**config.mk**
```make
export PLATFORM = asap7
export DESIGN_NAME = regfile_mp
export DESIGN_NICKNAME = d
export VERILOG_FILES = /design/src/rtl/regfile_mp.sv
export SDC_FILE = /design/constraint.sdc
export NUM_CORES = 2
export LEC_CHECK = 0
export BUFFER_PORTS_ARGS = -buffer_cell BUFx2_ASAP7_75t_R
export CAP_MARGIN = 30
export CORE_MARGIN = 1
export CORE_UTILIZATION = 55
export CORNER = TC
export DETAILED_ROUTE_END_ITERATION = 10
export MAX_ROUTING_LAYER = M5
export PLACE_DENSITY = 0.74
export SYNTH_ARGS = -nofsm -noshare
export SYNTH_HDL_FRONTEND = slang
export SYNTH_SLANG_ARGS = --single-unit
```
**constraint.sdc**
```tcl
# times in ps, capacitances in fF
create_clock -name clk -period 721 [get_ports clk]
set_input_delay 144.2 -clock clk [delete_from_list [all_inputs] [get_ports clk]]
set_output_delay 144.2 -clock clk [all_outputs]
set_load 10 [all_outputs]
```
**src/rtl/regfile_mp.sv**
```systemverilog
// rtl/regfile_mp.sv - multi-port register file with clear sequencer and dual prioritised writes
//
// Purpose:
//   DEPTH = 2**AW entries of DW bits, NUM_RD combinational read ports and two
//   write ports (port 1 wins on a same-address collision). After reset a
//   sequencer zeroes every entry, one per cycle, and then raises ready.
//   With ZERO_REG=1, entry 0 always reads 0 and ignores writes.
//
// Ports:
//   clk, rst         clock and synchronous active-high reset
//   rd_addr/rd_data  packed read ports; port k uses [k*AW +: AW] / [k*DW +: DW]
//   wr_en0/addr0/data0  write port 0
//   wr_en1/addr1/data1  write port 1 (higher priority)
//   ready            1 once the clear sequence has finished
//   wr_conflict      registered one-cycle pulse after a same-address dual write
//
// Optional feature macro: REGFILE_BYPASS_EN
//   Defined: in RUN, a read that matches an enabled write in the same cycle
//   returns the write data (port 1 first). Undefined: reads see the array only.

module regfile_mp #(
  parameter int DW       = 32,
  parameter int AW       = 5,
  parameter int NUM_RD   = 2,
  parameter int ZERO_REG = 1
) (
  input  logic                 clk,
  input  logic                 rst,
  input  logic [NUM_RD*AW-1:0] rd_addr,
  output logic [NUM_RD*DW-1:0] rd_data,
  input  logic                 wr_en0,
  input  logic [AW-1:0]        wr_addr0,
  input  logic [DW-1:0]        wr_data0,
  input  logic                 wr_en1,
  input  logic [AW-1:0]        wr_addr1,
  input  logic [DW-1:0]        wr_data1,
  output logic                 ready,
  output logic                 wr_conflict
);

  localparam int DEPTH = 1 << AW;

  localparam logic [0:0] S_CLEAR = 1'b0;
  localparam logic [0:0] S_RUN   = 1'b1;

  logic [0:0]    r_state;
  logic [AW-1:0] r_clr_cnt;
  logic          r_ready;
  logic          r_wr_conflict;
  logic [DW-1:0] r_mem [DEPTH];

  logic w_run;
  logic w_zero0;
  logic w_zero1;
  logic w_same_addr;
  logic w_we0;
  logic w_we1;
  logic w_conflict;

  assign w_run       = (r_state == S_RUN);
  assign w_zero0     = (ZERO_REG != 0) && (wr_addr0 == '0);
  assign w_zero1     = (ZERO_REG != 0) && (wr_addr1 == '0);
  assign w_same_addr = wr_en0 && wr_en1 && (wr_addr0 == wr_addr1);

  // Port 0 is suppressed on a collision so port 1's data lands unambiguously.
  assign w_we0      = w_run && wr_en0 && !w_zero0 && !w_same_addr;
  assign w_we1      = w_run && wr_en1 && !w_zero1;
  assign w_conflict = w_run && w_same_addr && !w_zero1;

  always_ff @(posedge clk) begin
    if (rst) begin
      r_state       <= S_CLEAR;
      r_clr_cnt     <= '0;
      r_ready       <= 1'b0;
      r_wr_conflict <= 1'b0;
    end else begin
      r_wr_conflict <= w_conflict;
      if (r_state == S_CLEAR) begin
        r_clr_cnt <= r_clr_cnt + 1'b1;
        if (r_clr_cnt == AW'(DEPTH - 1)) begin
          r_state <= S_RUN;
          r_ready <= 1'b1;
        end
      end
    end
  end

  // The array has no reset; it is left alone in the reset cycle and zeroed by
  // the sequencer afterwards.
  always_ff @(posedge clk) begin
    if (!rst) begin
      if (r_state == S_CLEAR) begin
        r_mem[r_clr_cnt] <= '0;
      end else begin
        if (w_we0) r_mem[wr_addr0] <= wr_data0;
        if (w_we1) r_mem[wr_addr1] <= wr_data1;
      end
    end
  end

  genvar k;
  generate
    for (k = 0; k < NUM_RD; k++) begin : g_rd
      logic [AW-1:0] w_addr;
      logic [DW-1:0] w_val;

      assign w_addr = rd_addr[k*AW +: AW];

      // Reads are forced to 0 until ready so unwritten entries never leak X.
      always_comb begin
        w_val = '0;
        if (!w_run) begin
          w_val = '0;
        end else if ((ZERO_REG != 0) && (w_addr == '0)) begin
          w_val = '0;
        end else begin
`ifdef REGFILE_BYPASS_EN
          if (wr_en1 && (wr_addr1 == w_addr)) begin
            w_val = wr_data1;
          end else if (wr_en0 && (wr_addr0 == w_addr)) begin
            w_val = wr_data0;
          end else begin
            w_val = r_mem[w_addr];
          end
`else
          w_val = r_mem[w_addr];
`endif
        end
      end

      assign rd_data[k*DW +: DW] = w_val;
    end
  endgenerate

  assign ready       = r_ready;
  assign wr_conflict = r_wr_conflict;

endmodule

```
==> results.toml <==
[worst_setup_path]
critPathKind = "in -> out"
cp.required_ps = 577
worstSetupStartpointType = "primary input"
critical_path.endpoint_type = "output pin"
crit-reg2reg-launch = "r_state$_SDFF_PP0_"
critPathArrivalTime_ps = 590
rrSetupSlack_ps = 151
worst_r2r_path_depth = 8
r2r-end = "r_mem[7][22]$_DFFE_PP_"
critPathMaxFanout = 88

[cts]
cts_setup_buffers = 0
htree_levels = 2
post_cts_resized = 0
cts_made_buffers = 59
clk_pin_slew_ps = 18
cts_buffer_depth = 3
tritoncts = "done"
clk_latency_ps = 104
cts_hold_buf = 0
clock-root-buffer = "BUFx16f"
clock_sinks = 1032

[detailed_routing]
m3_length_um = 18710
drt_iter0_markers = 4366
vias = 107300
drt-m2-wl_um = 11730
wl_um = 40390
drc = 0
m4_length_um = 8592
dr.pass1.iters = 5
post_drt_wl_per_cell_um = 3.944
drt.antenna.violating_nets = 0
via_per_inst = 10.48

[global_routing]
grt_pass1_vias = 86830
grt_max_degree = 109
track_usage_pct = 26.15
grt-ovfl-total = 0
grt_pass1_wl_um = 56460

[floorplanning]
num_rows = 168
die_w_um = 47.70
initial_core_util_pct = 55.51
die-area_um2 = 2276
ios = 154
core_region_area_um2 = 2070
die_y_um = 47.70

[yosys]
synthTopCellsByCount = "1865 x OA211x2, 1860 x AO21x1, 1316 x BUFx2, 1136 x AND3x1, 1032 x DFFHQNx1"
syn-num-nets = 10680
syn_area_per_cell_um2 = 0.1085
yosysWarnings = 1
yosysMostFrequentCell = "OA211x2"
ys_async_sr_fraction_pct = 0
yosysTopAreaCell = "DFFHQNx1"
synth_top_cell_area_share_pct = 26.19
ys_ff_latch = 1032
synth_area_um2 = 1149
ys_types = 36
synth.area.top_cells = "DFFHQNx1 26%, OA211x2 19%, AO21x1 14%"
synth_cells = 10590
ys.flop_type = "DFFHQNx1"
seq_area_frac_synth_pct = 26.19

[placed_design]
port_buffers = 153
dp_hpwl_um = 25790
placed_cell_area_um2 = 1109
dp.cells = 10130
gp_congestion = 0.7137

[hold_path]
hold_path.class = "reg -> reg"
min-delay-start = "r_mem[0][22]$_DFFE_PP_"
worstHoldPathCells = 1
holdPathEnd = "r_mem[0][22]$_DFFE_PP_"

[sta]
worstMarginPinSlew_ps = 299.7
rsz0062_at_grt = "false"
fin_crit_ps = 733.8
skew_ps = 13.14
fin_ws_ps = -12.76
setup_tns_ps = -27.85
setup-violations-final = 5
max_slew_margin_pct = 6.350
hold_viol_final = 0
fmax_mhz = 1363
min_period_over_period_pct = 101.8
slew_violations = 0

[cells_and_area]
n_fill_cell = 10800
fin_area_um2 = 1144
nNetsFinal = 9857
drive_gt1_share_pct = 31.15
diodes = 0
final_cells = 10240
final_util_pct = 55.27
area_growth_pct = -0.4395

[power]
leakage_nw = 1213
peakVddDrop_mv = 3.050
p_per_area_nw_per_um2 = 3561

[run_status]
violations = "negative setup slack"
status = "complete, but fails checks"

[job]
drv_cap = 0
## critical path: stages
cell and delay, ps:
BUFx8 29, BUFx24 46, OA211x2 91, OR3x1 41, AND3x1 22, OR3x1 42, AND3x1 37, BUFx2 45
## state kept, by name (all words and copies together), names as in the netlist
| signal | count |
|---|---|
| ready | 1 |
| r_mem | 1024 |
| r_clr_cnt | 5 |
| r_state | 1 |
| wr_conflict | 1 |
## placed cells by master (no fill, tap or decap), types with 4 or more instances in the layout
cell type	n
AOI21x1	57
AOI22x1	6
AO32x1	98
INVx4	4
AO21x1	1859
XNOR2x2	5
AND3x1	1136
OR2x2	42
BUFx4f	10
OAI21x1	26
BUFx2	153
OR4x1	10
INVx1	989
BUFx24	64
DFFHQNx1	1032
BUFx16f	5
AND4x1	5
NAND2x1	976
OA211x2	1865
AND5x1	5
BUFx10	29
BUFx6f	97
OA21x2	211
NOR2x1	51
BUFx3	237
BUFx8	4
AND2x2	114
INVx3	12
AO221x1	13
XOR2x2	5
OR3x1	473
OAI22x1	19
OA22x2	97
AO21x2	91
## logic make-up (layout without fill, tap and decap cells)
family / after synthesis / after routing / synth area share, %
AOI/OAI and AO/OA: 4347 / 4347 / 39.40
xor gates and xnor gates: 10 / 10 / 0.1396
buffers and inverters: 2384 / 1613 / 12.77
DFF: 1032 / 1032 / 26.19
and+or+nand+nor: 2817 / 2817 / 21.50
## worst max path at each step
stage                     from           to  slack, ps  cells past startpoint
finish              rd_addr[5]  rd_data[56]        -13                      8
global route        rd_addr[5]  rd_data[60]        0.8                      8
CTS                 rd_addr[7]  rd_data[37]         59                      9
detailed placement  rd_addr[7]  rd_data[37]         60                      9
global placement    rd_addr[7]  rd_data[37]         58                      9
floorplan           rd_addr[6]  rd_data[42]        160                      9
## through the flow
stage / hold WS (ps) / power (W) / worst slack (ps)
3_5_place_dp: 54.09 / 0.002390 / 59.52
5_1_grt: 55.87 / 0.004106 / 0.7732
2_1_floorplan: 51.85 / 0.002288 / 160.0
4_1_cts: 50.67 / 0.004031 / 59.20
6_report: 54.52 / 0.004074 / -12.76
3_3_place_gp: 53.51 / 0.002386 / 58.40
## per-layer routing
metal | vias up | part of all wire [%] | global-route usage, %
M1 | 36020 | - | -
M2 | 56550 | 29 | 46.34
M3 | 13560 | 46 | 40.15
M4 | 1167 | 21 | 7.771
M5 | 0 | 3.4 | 3.786
M6 | 0 | 0 | -
M7 | - | 0 | -
## layout make-up
| class | instances | area, µm² | share of cell area (%) |
|---|---|---|---|
| multi-input combinational | 7174 | 701.3 | 61.31 |
| sequential | 1032 | 300.9 | 26.31 |
| timing repair buffer | 505 | 50.40 | 4.406 |
| inverter | 997 | 43.89 | 3.837 |
| clock buffer | 96 | 33.21 | 2.904 |
| tap | 421 | 12.28 | 1.073 |
| clock inverter | 15 | 1.866 | 0.1632 |
## power breakdown
part	total [W]	switching (W)	internal [W]
combinational	0.000612	0.000371	0.000240
clock	0.00172	0.000685	0.00103
sequential	0.00174	0.0000204	0.00172
total	0.00407	0.00108	0.00300
Note: power is estimated with default switching activity, not from simulation.
